## src/rtl/cache_refill_ctrl.sv

```systemverilog
// cache_refill_ctrl
//   Refills one data-cache line from main memory after a load miss. The missing
//   address is latched and aligned to the start of its line. One word is then
//   fetched per memory beat, in ascending order. The finished line is written
//   into the cache arrays with a single fill_valid strobe. A one-cycle settle
//   follows so the cache hit path can re-evaluate before a new miss is accepted.
//
// Ports
//   clock       system clock, all state updates on the rising edge
//   reset       synchronous active-high reset
//   miss_req    data-cache miss request
//   miss_addr   load address that missed
//   mem_req     memory word read request (held until mem_ack)
//   mem_addr    word-aligned address of the current beat
//   mem_ack     beat completion, mem_rdata valid this cycle
//   mem_rdata   memory read data
//   fill_valid  one-cycle write strobe into the cache line arrays
//   fill_index  line index to write
//   fill_tag    tag to write
//   fill_data   assembled line, word k at bits [32k+31:32k]
//   busy        high whenever the controller is not idle
//
// LINE_WORDS is expected to be a power of two, at least 2.

module cache_refill_ctrl #(
  parameter int LINE_WORDS = 4,
  parameter int INDEX_BITS = 4
) (
  input  logic                                        clock,
  input  logic                                        reset,
  input  logic                                        miss_req,
  input  logic [31:0]                                 miss_addr,
  output logic                                        mem_req,
  output logic [31:0]                                 mem_addr,
  input  logic                                        mem_ack,
  input  logic [31:0]                                 mem_rdata,
  output logic                                        fill_valid,
  output logic [INDEX_BITS-1:0]                       fill_index,
  output logic [31-INDEX_BITS-$clog2(LINE_WORDS)-2:0] fill_tag,
  output logic [32*LINE_WORDS-1:0]                    fill_data,
  output logic                                        busy
);

  localparam int BEAT_BITS = $clog2(LINE_WORDS);
  localparam int OFF_BITS  = BEAT_BITS + 2;          // byte offset inside a line
  localparam int LINE_BITS = 32 - OFF_BITS;          // line address width
  localparam int DATA_BITS = 32 * LINE_WORDS;
  localparam logic [BEAT_BITS-1:0] LAST_BEAT = BEAT_BITS'(LINE_WORDS - 1);

  typedef enum logic [1:0] {
    ST_IDLE   = 2'd0,
    ST_FETCH  = 2'd1,
    ST_WRITE  = 2'd2,
    ST_SETTLE = 2'd3
  } state_t;

  state_t                 state_r,      state_nxt_s;
  logic [BEAT_BITS-1:0]   beat_r,       beat_nxt_s;
  logic [LINE_BITS-1:0]   line_addr_r,  line_addr_nxt_s;
  logic [DATA_BITS-1:0]   line_r,       line_nxt_s;
  logic                   mem_req_r,    mem_req_nxt_s;
  logic [31:0]            mem_addr_r,   mem_addr_nxt_s;
  logic                   fill_valid_r, fill_valid_nxt_s;
  logic [INDEX_BITS-1:0]  fill_index_r, fill_index_nxt_s;
  logic [LINE_BITS-INDEX_BITS-1:0] fill_tag_r, fill_tag_nxt_s;
  logic [DATA_BITS-1:0]   fill_data_r,  fill_data_nxt_s;
  logic                   busy_r,       busy_nxt_s;
  logic [BEAT_BITS-1:0]   beat_inc_s;
  logic [DATA_BITS-1:0]   line_merge_s;

  // The byte offset of the miss address is dropped: refills always start at word 0.
  logic miss_offset_unused_s;
  assign miss_offset_unused_s = ^miss_addr[OFF_BITS-1:0];

  // Beat counter increment; the counter is only as wide as the line so the
  // beat address can never carry into the line address.
  assign beat_inc_s = beat_r + BEAT_BITS'(1);

  // Next-state and next-output logic.
  always_comb begin
    state_nxt_s      = state_r;
    beat_nxt_s       = beat_r;
    line_addr_nxt_s  = line_addr_r;
    line_nxt_s       = line_r;
    mem_req_nxt_s    = 1'b0;
    mem_addr_nxt_s   = mem_addr_r;
    fill_valid_nxt_s = 1'b0;
    fill_index_nxt_s = fill_index_r;
    fill_tag_nxt_s   = fill_tag_r;
    fill_data_nxt_s  = fill_data_r;
    line_merge_s     = line_r;

    case (state_r)
      ST_IDLE: begin
        if (miss_req) begin
          line_addr_nxt_s = miss_addr[31:OFF_BITS];
          beat_nxt_s      = {BEAT_BITS{1'b0}};
          mem_req_nxt_s   = 1'b1;
          mem_addr_nxt_s  = {miss_addr[31:OFF_BITS], {OFF_BITS{1'b0}}};
          state_nxt_s     = ST_FETCH;
        end else begin
          state_nxt_s     = ST_IDLE;
        end
      end

      ST_FETCH: begin
        mem_req_nxt_s = 1'b1;
        if (mem_ack) begin
          line_merge_s[{beat_r, 5'd0} +: 32] = mem_rdata;
          line_nxt_s = line_merge_s;
          if (beat_r == LAST_BEAT) begin
            // Last beat: the merged line goes straight to the fill registers
            // so fill_valid and fill_data appear together in WRITE.
            mem_req_nxt_s    = 1'b0;
            beat_nxt_s       = {BEAT_BITS{1'b0}};
            fill_valid_nxt_s = 1'b1;
            fill_index_nxt_s = line_addr_r[INDEX_BITS-1:0];
            fill_tag_nxt_s   = line_addr_r[LINE_BITS-1:INDEX_BITS];
            fill_data_nxt_s  = line_merge_s;
            state_nxt_s      = ST_WRITE;
          end else begin
            beat_nxt_s     = beat_inc_s;
            mem_addr_nxt_s = {line_addr_r, beat_inc_s, 2'b00};
          end
        end else begin
          state_nxt_s = ST_FETCH;
        end
      end

      ST_WRITE: begin
        state_nxt_s = ST_SETTLE;
      end

      // miss_req is deliberately not looked at here.
      ST_SETTLE: begin
        state_nxt_s = ST_IDLE;
      end

      default: begin
        state_nxt_s = ST_IDLE;
      end
    endcase

    busy_nxt_s = (state_nxt_s != ST_IDLE);
  end

  // State and output registers with synchronous reset.
  always_ff @(posedge clock) begin
    if (reset) begin
      state_r      <= ST_IDLE;
      beat_r       <= {BEAT_BITS{1'b0}};
      line_addr_r  <= {LINE_BITS{1'b0}};
      line_r       <= {DATA_BITS{1'b0}};
      mem_req_r    <= 1'b0;
      mem_addr_r   <= 32'h0000_0000;
      fill_valid_r <= 1'b0;
      fill_index_r <= {INDEX_BITS{1'b0}};
      fill_tag_r   <= {(LINE_BITS-INDEX_BITS){1'b0}};
      fill_data_r  <= {DATA_BITS{1'b0}};
      busy_r       <= 1'b0;
    end else begin
      state_r      <= state_nxt_s;
      beat_r       <= beat_nxt_s;
      line_addr_r  <= line_addr_nxt_s;
      line_r       <= line_nxt_s;
      mem_req_r    <= mem_req_nxt_s;
      mem_addr_r   <= mem_addr_nxt_s;
      fill_valid_r <= fill_valid_nxt_s;
      fill_index_r <= fill_index_nxt_s;
      fill_tag_r   <= fill_tag_nxt_s;
      fill_data_r  <= fill_data_nxt_s;
      busy_r       <= busy_nxt_s;
    end
  end

  assign mem_req    = mem_req_r;
  assign mem_addr   = mem_addr_r;
  assign fill_valid = fill_valid_r;
  assign fill_index = fill_index_r;
  assign fill_tag   = fill_tag_r;
  assign fill_data  = fill_data_r;
  assign busy       = busy_r;

endmodule

```

## config.mk

```make
export PLATFORM = ihp-sg13g2
export DESIGN_NAME = cache_refill_ctrl
export DESIGN_NICKNAME = d
export VERILOG_FILES = /design/src/rtl/cache_refill_ctrl.sv
export SDC_FILE = /design/constraint.sdc
export NUM_CORES = 1
export LEC_CHECK = 0
export ABC_AREA = 1
export BUFFER_PORTS_ARGS = -buffer_cell sg13g2_buf_2
export CELL_PAD_IN_SITES_DETAIL_PLACEMENT = 1
export CELL_PAD_IN_SITES_GLOBAL_PLACEMENT = 2
export CORE_MARGIN = 20
export CORE_UTILIZATION = 33
export CTS_CLUSTER_DIAMETER = 80
export DETAILED_ROUTE_END_ITERATION = 12
export PLACE_DENSITY_LB_ADDON = 0.1
export SETUP_SLACK_MARGIN = 0.1
export SLEW_MARGIN = 30
export SYNTH_ARGS = -nofsm -noshare
export SYNTH_HDL_FRONTEND = slang
export SYNTH_SLANG_ARGS = --single-unit
```

## constraint.sdc

```tcl
create_clock -name clock -period 1.1 [get_ports clock]
set_input_delay 0.33 -clock clock [delete_from_list [all_inputs] [get_ports clock]]
set_output_delay 0.33 -clock clock [all_outputs]
set_load 0.02 [all_outputs]
```

==> metrics.txt, run 1 <==
tap cell count=0; Clk pin slew, worst setup/hold paths=30 ps; Fill cells=approximately 5000; largest family of logic cells by synthesized area=compound AO/OA/AOI/OAI gates; worst hold path cell count=3; 1st-iter DRT viols=412; Slew @ Worst Pin=249.6 ps; Final ANT Viol Nets=0; vias in the first global route=~14000; Worst slew margin=between 90% and 100%; HPWL after detailed placement=approximately 57 mm; Gate Count Post-Synth=between 1500 and 2000; DR WL/cell=between 20 and 30 microns; HP Class=input pin to flop; Final period util=103.9%; Port Buffer Count=252; Max Freq=874.9 MHz; peak supply drop=roughly 0.017 V; I/O Pins=between 200 and 300; Final Util=a little over half; Critical Path RT=1250 ps; max-fanout violation count=0; Yosys top cell by area=dfrbpq_1; area post-placement=roughly 0.034 sq mm; Clock Skews=approximately 7 ps; crit path kind=flop to flop; Antenna Diode Count=0; Num CTS Buffers=50; antenna violations before repair=0; Die Height=approximately 320 microns; post-synth top area share=between 50 and 60%; fin area=around 0.042 sq mm; Routed WL=about 74 mm; crit end category=flop; Worst Setup Start Kind=flop; Leak=roughly 2400 nW; Initial Util=33.76%; Die X=321.8 microns; P&R area growth vs syn=59.83%; CP arrival=1300 ps; core area=between 0.07 and 0.08 sq mm; compound-cell area share of the yosys netlist=a little under a fifth; Clk Latency, worst-skew pair=between 200 and 300 ps; DRC=0; Via-to-Cell Ratio=about 5.2; vias=about 13000; total negative slack=-865.5 ps; failing checks=negative setup slack; flops & latches, synth=approximately 320; NumNets Final=between 2000 and 3000; Die Area=between 0.1 and 0.15 sq mm; max-cap viol count=0; final slew viol count=0; total clock sinks=roughly 320; Finish-stage setup viols=between 50 and 60; endpoints failing hold=0; Post-synth top flop=dfrbpq_1; largest net degree at the start of global routing=9; synth cell count leaders=o21ai_1 (321), dfrbpq_1 (317), nor2_1 (287); Total GRT Usage=9.039%; pwr dens=approximately 730 mW/mm^2; Syn Area/Cell=~16 sq um; share of cells above drive strength 1=between 30 and 40%; CTS Buffer Depth=3; Setup WS pre-CTS=-574.4 ps; CTS tree=built; Unique masters post-synth=20; first-pass GRT wire length=around 110 mm; count leader, synth=o21ai_1; final worst setup slack=-42.98 ps; post-synthesis simple-gate area fraction=between 10% and 20%; Inst Count DP=between 2000 and 2500; Period minus WS final=1143 ps; fin cells=between 2000 and 3000; status=finished with violations; Mapped Area=between 0.02 and 0.03 sq mm; H-tree levels=3; yosys warns=1; row count=73; Final Wtd Congestion=0.5292; xor and xnor area share after synthesis=0%; register area share after synthesis=approximately three fifths; CTS Root Cell=buf_16; dominant cells by area after synthesis=dfrbpq_1 (59%), o21ai_1 (11%), nor2_1 (7.9%), a21oi_1 (7.2%), nand2_1 (5.2%); Register-to-Register Path Depth=11; Overflow after GRT=0; worst-path maximum fanout=8; Detailed Routing Iterations Pass 1=4; mux cell area share after synthesis=0%; RSZ-0062 raised after global routing=true
[where the power goes]
group | internal [mW] | switching (mW)
sequential | 16.1 | 0.134
combinational | 1.34 | 1.44
clock | 7.61 | 3.79
total | 25.1 | 5.37
[placed cells by master (no fill, tap or decap), types with 2 or more instances in the layout]
master,instances
tielo,2
nand3_1,5
nand2_1,86
nor2_1,105
nor2_2,183
dfrbpq_2,38
a21oi_2,53
buf_1,94
nor4_1,3
nor2b_1,27
tiehi,317
buf_8,160
dfrbpq_1,279
buf_2,263
a21oi_1,156
o21ai_1,321
nor4_2,2
inv_2,7
nor3_2,19
nor2b_2,2
inv_1,126
nand2_2,104
buf_4,32
buf_16,123
[kinds of logic (layout without fill, tap and decap cells)]
group,Yosys count,count (layout)
simple gates,537,537
compound gates,530,530
flops,317,317
buf+inv,264,807
other cells,2,319
[worst paths after layout]
| check | from | slack (ps) | end |
|---|---|---|---|
| min | mem_rdata[29] | 230 | fill_data[125] |
| max reg2reg | beat_r[0] | -40 | fill_data[16] |
| min reg2reg | fill_tag[23] | 300 | fill_tag[23] |
| max | beat_r[0] | -40 | fill_data[16] |
[layer usage]
metal / wire [microns] / track usage [%]
Metal5: 0 / 0
Metal2: 42120 / 22.82
Metal3: 31000 / 14.06
Metal4: 904 / 0.1693
[sequential cells by signal, indices dropped and copies added, names as in the netlist]
name and flops:
line_r 96, busy 1, state_r 2, mem_addr 30, line_addr_r 28, fill_index 4, fill_valid 1, mem_req 1
fill_tag 24, beat_r 2, fill_data 128
[worst max-delay path, stage by stage (launching register included)]
cell and delay (ps):
dfrbpq_2 180, buf_1 70, nand2_2 80, inv_2 50
nand2_2 100, buf_1 100, buf_1 80, buf_2 80
buf_8 90, buf_16 80, nor2_2 60, nor3_2 40
[final cells by class]
type,instances,area [sq um],share of cell area (%)
sequential,317,15600,37.24
multi-input combinational,1067,10320,24.64
timing repair buffer,614,10280,24.54
clock buffer,58,2609,6.229
tie,319,2315,5.528
inverter,130,733.0,1.750
clock inverter,5,32.66,0.07798
[stage by stage]
stage / total power, mW / hold WS [ps]
CTS: 30.16 / 174.4
finish: 30.47 / 227.2
global route: 31.33 / 178.7
global placement: 18.32 / 285.0
floorplan: 17.40 / 281.9
detailed placement: 18.37 / 289.0
[what timing repair did]
| action | CTS | global route |
|---|---|---|
| pin swaps | 51 | 100 |
| endpoints found under the hold margin | 0 | 0 |
| hold buffers | 0 | 0 |
| resized for setup | 321 | 391 |
| setup buffers | 33 | 36 |
| setup endpoints to repair | 326 | 359 |
No activity file was read; power rests on OpenSTA's default activity.
==> inputs of run 2 (changes only) <==
- BUFFER_PORTS_ARGS: -buffer_cell sg13g2_buf_2 -> -buffer_cell sg13g2_buf_1
- TNS_END_PERCENT: not set -> 1
==> run 2 against run 1 <==
The flow still finishes with violations (negative setup slack); sequential cell count is the same; power decreased by 2.2%; die area unchanged; design area is 8.4% lower; sequential share of layout area is 3.5 points higher; via count decreased by 2.9%; final cell count fell by 3.3%; clock power is essentially flat; combinational power down 23%; critical path depth fell by 2; non-clock buffer count is 86 lower; critical path type unchanged.
==> metrics.txt, run 2 (synthesized netlist as in run 1, its figures left out) <==
fin cells=between 2000 and 2500; Leak=approximately 2600 nW; RSZ-0062 raised after global routing=true; Largest register FFs=128; fin area=0.03837 sq mm; Final ANT Viol Nets=0; Fin Hold WS=226.4 ps; Die Height=~320 microns; 1st-iter DRT viols=roughly 440; Final Wtd Congestion=0.5314; failing checks=negative setup slack; max-fanout violation count=0; endpoints failing hold=0; tap cell count=0; CP arrival=1250 ps; Max Freq=around 900 MHz; Finish-stage setup viols=3; CTS tree=built; Setup WS pre-CTS=-330.8 ps; final worst setup slack=-4.412 ps; Num CTS Buffers=50; crit end category=flop; CP peak stage delay=between 200 and 250 ps; I/O Pins=around 260; Initial Util=33.76%; Die Area=around 0.10 sq mm; crit-path cells=nand2_2 > inv_2 > nand2_2 > buf_8 > nor2_2 > buf_8 > buf_2 > nand2_1 > o21ai_1; Antenna Diode Count=0; Port Buffer Count=roughly 250; CTS Root Cell=buf_16; Via-to-Cell Ratio=~5.3; Overflow after GRT=0; P&R area growth vs syn=46.43%; core area=about 0.078 sq mm; area post-placement=between 0.03 and 0.04 sq mm; vias in the first global route=about 14000; pwr dens=776.2 mW/mm^2; HP Class=input pin to flop; H-tree levels=3; crit path kind=flop to flop; Clk pin slew, worst setup/hold paths=roughly 30 ps; row count=73; Routed WL=71.49 mm; HPWL after detailed placement=around 56 mm; peak supply drop=0.02374 V; max-cap viol count=0; CP max stage cell=dfrbpq_2; share of cells above drive strength 1=a little under a quarter; DRC=0; Clk Latency, worst-skew pair=approximately 280 ps; status=finished with violations; DR WL/cell=between 20 and 30 microns; Final period util=100.4%; Slew @ Worst Pin=between 200 and 250 ps; Inst Count DP=about 2400; Total GRT Usage=8.921%; vias=about 13000; leading cell type in the layout, fill and taps excluded=o21ai_1; Detailed Routing Iterations Pass 1=4; worst-path maximum fanout=8; Clock Skews=5.138 ps; Die X=approximately 320 microns; CTS Buffer Depth=3; largest net degree at the start of global routing=9; Critical Path RT=between 1000 and 1500 ps; antenna violations before repair=0; NumNets Final=roughly 2500; total clock sinks=between 300 and 400; commonest cells after routing, fill and taps aside=o21ai_1 (321), tiehi (317), dfrbpq_1 (261); first-pass GRT wire length=105.0 mm; Period minus WS final=roughly 1100 ps; total negative slack=-5.928 ps; final slew viol count=0; Worst Setup Start Kind=flop; Worst slew margin=about nine tenths
run 2: cell count changes in the layout (fill, tap and decap cells not counted), sizes merged:
| cell | before | now |
|---|---|---|
| buf | 672 | 585 |
| inv | 135 | 139 |
run 2: path summary, 6_finish.rpt:
check,startpoint,to,slack (ps),depth (start not counted)
worst max-delay path,beat_r[0],fill_data[96],-4,9
worst min-delay path,mem_rdata[16],fill_data[112],230,3
worst max register to register,beat_r[0],fill_data[96],-4,9
worst min register to register,fill_data[100],fill_data[100],290,2
run 2: critical path: cells and delay by family (launching register included):
family	cells	cell delay (ps)
AO/OA/AOI/OAI	1	40
buffers and inverters	4	390
flip-flops	1	220
AND/OR/NAND/NOR	4	310
run 2: per-stage QoR:
stage	utilization, %	power, mW
5_1_grt	49.44	30.63
4_1_cts	47.04	29.77
2_1_floorplan	-	17.39
3_5_place_dp	42.51	18.33
6_report	49.44	29.78
3_3_place_gp	42.51	18.29
run 2: final cells by class:
cell class | count | area [sq um]
Clock inverter | 9 | 52.62
Fill cell | 5139 | 39240
Inverter | 130 | 727.6
Multi-Input combinational cell | 1067 | 9279
Clock buffer | 57 | 2586
Timing Repair Buffer | 528 | 7782
Tie cell | 319 | 2315
Sequential cell | 317 | 15630
run 2: routing by layer:
metal / part of all wire (%) / global-route usage [%] / routed length (microns) / vias to the layer above
Metal5: 0 / 0 / 0 / -
Metal4: 0.61 / 0 / 438 / 0
Metal3: 44 / 14.39 / 31420 / 70
Metal2: 55 / 22.04 / 39630 / 5807
Metal1: - / - / - / 6878
run 2: timing repair:
action                     in CTS  in global routing
hold buffers                    0                  0
setup buffers                   2                  5
setup endpoints to repair     377                433
resized for setup             189                312
hold endpoints to repair        0                  0
pin swaps                       6                 58
run 2: report_power, final:
group | internal [mW] | switching (mW)
Clock | 7.56 | 3.82
Sequential | 16.1 | 0.126
Combinational | 0.907 | 1.23
==> inputs of run 3 (changes only) <==
- TNS_END_PERCENT: 1 -> 20
==> run 3 against run 2 <==
The run still ends with negative setup slack unresolved; setup slack better by 1.9 ps; sequential power hardly changed; via count is 0.91% higher; non-clock buffer count is 41 higher; clock-buffer cell count is 1 higher; global-route usage hardly changed; design area is 2.6% higher; sequential share of layout area is 1.2 points lower; hold slack hardly changed; clock power hardly changed; first-iteration DRC count is 2.0% higher; utilization is 1.3 points higher; critical path type unchanged; largest cell class unchanged; largest power group unchanged; highest routed layer unchanged.
==> metrics.txt, run 3 (synthesized netlist as in run 1, its figures left out) <==
max-fanout violation count=0; RSZ-0062 raised after global routing=true; Comb pwr share=roughly 8%; CTS Buffer Depth=3; 1st-iter DRT viols=between 400 and 500; delay-heaviest family, CP=buffers and inverters; P&R area growth vs syn=50.28%; Max Freq=slightly above 900 MHz; status=finished with violations; worst-path maximum fanout=8; Inst Count DP=roughly 2400; total clock sinks=317; Sw Pwr=between 5 and 6 mW; largest net degree at the start of global routing=9; vias in the first global route=13980; Final Wtd Congestion=about 0.53; NumNets Final=about 2500; Routed WL=72.22 mm; DR WL/cell=29.28 microns; CP peak stage delay=about 190 ps; Initial Util=33.76%; Routed Metal4 length=499 microns; area post-placement=between 0.03 and 0.04 sq mm; CTS Root Cell=buf_16; Fin Hold WS=between 200 and 250 ps; CP arrival=about 1300 ps; sum of buffers and inverters on the critical path=5; share of cells above drive strength 1=between 20% and 30%; Clk Latency, worst-skew pair=280 ps; DRC=0; Internal=~25 mW; Via-to-Cell Ratio=around 5.2; sequential power share=a little over half; core area=roughly 0.078 sq mm; CP max stage cell=dfrbpq_2; peak supply drop=between 0.02 and 0.025 V; Final ANT Viol Nets=0; tap cell count=0; antenna violations before repair=0; leading cell type in the layout, fill and taps excluded=o21ai_1; Slew @ Worst Pin=~210 ps; Period minus WS final=1102 ps; max-cap viol count=0; crit end category=flop; commonest cells after routing, fill and taps aside=o21ai_1 (321), tiehi (317), dfrbpq_1 (300); most frequent CP cell=buf_16; Die Height=approximately 320 microns; H-tree levels=3; endpoints failing hold=0; switching part of the total=17.40%; Overflow after GRT=0; final worst setup slack=-2.476 ps; vias=approximately 13000; Final period util=100.2%; Num CTS Buffers=50; Total GRT Usage=8.897%; first-pass GRT wire length=approximately 110 mm; crit-path cells=inv_4 > nand3_1 > buf_4 > nor2_2 > buf_8 > buf_16 > buf_16 > o21ai_1 > a21oi_1; Metal3 WL=approximately 32 mm; fin area=0.03938 sq mm; Finish-stage setup viols=1; Reg2Reg Setup Slack=-2 ps; HPWL after detailed placement=~56 mm; fin cells=roughly 2500; Detailed Routing Iterations Pass 1=4; row count=between 70 and 80; WL Metal2=approximately 40 mm; crit path kind=flop to flop; Port Buffer Count=252; Largest register FFs=between 100 and 150; Antenna Diode Count=0; Clock Skews=~4.7 ps; Worst slew margin=about 90%; CTS tree=built; pwr dens=between 700 and 800 mW/mm^2; failing checks=negative setup slack; Clk pin slew, worst setup/hold paths=around 20 ps; final slew viol count=0; Die X=between 300 and 400 microns; Worst Setup Start Kind=flop; HP Class=input pin to flop; Die Area=0.1036 sq mm; clock group share of total power=37.9%; Leak=roughly 2500 nW; Critical Path RT=between 1000 and 1500 ps; I/O Pins=approximately 260
[run 3: timing repair]
action,4_1_cts,5_1_grt
setup buffers,13,18
hold buffers,0,0
pin swaps,19,100
setup endpoints to repair,365,434
endpoints found under the hold margin,0,0
gates resized for setup,107,388
[run 3: power groups by stage]
| stage | clock [mW] | sequential (mW) | combinational (mW) |
|---|---|---|---|
| global placement | 0 | 16.4 | 1.94 |
| CTS | 11.5 | 16.3 | 2.07 |
| floorplan | 0 | 16.4 | 0.985 |
| detailed placement | 0 | 16.4 | 1.98 |
| global route | 12.0 | 16.3 | 2.71 |
| finish | 11.4 | 16.3 | 2.46 |
[run 3: layout make-up]
| cell class | count | area, sq um |
|---|---|---|
| Fill cell | 5163 | 38230 |
| Inverter | 130 | 725.8 |
| Timing Repair Buffer | 569 | 8631 |
| Clock buffer | 58 | 2609 |
| Tie cell | 319 | 2315 |
| Multi-Input combinational cell | 1067 | 9504 |
| Sequential cell | 317 | 15560 |
| Clock inverter | 6 | 36.29 |
[run 3: tightest hold or removal path, stage by stage]
cell	delay (ps)
buf_1	60
nand2_1	40
o21ai_1	40
[run 3: final timing paths]
kind	from	to	cells after the start
setup / recovery	state_r[1]	fill_data[84]	9
hold / removal	mem_rdata[1]	fill_data[97]	3
setup reg to reg	state_r[1]	fill_data[84]	9
hold reg to reg	fill_data[113]	fill_data[113]	2
[run 3: routing by layer]
metal,up-vias,global-route usage [%],share of wire [%]
Metal1,6961,-,-
Metal5,-,0,0
Metal4,0,0,0.69
Metal3,76,14.53,44
Metal2,5834,21.77,55
[run 3: stage by stage]
stage | utilization (%) | setup TNS, ps | setup slack [ps] | power (mW)
after CTS | 47.49 | 0 | 11.12 | 29.87
after floorplan | - | 0 | 54.16 | 17.39
after detailed placement | 42.93 | -48660 | -269.4 | 18.35
after global placement | 42.89 | -40860 | -222.1 | 18.30
final | 50.74 | -2.476 | -2.476 | 30.13
after global routing | 50.74 | -3452 | -73.20 | 30.97
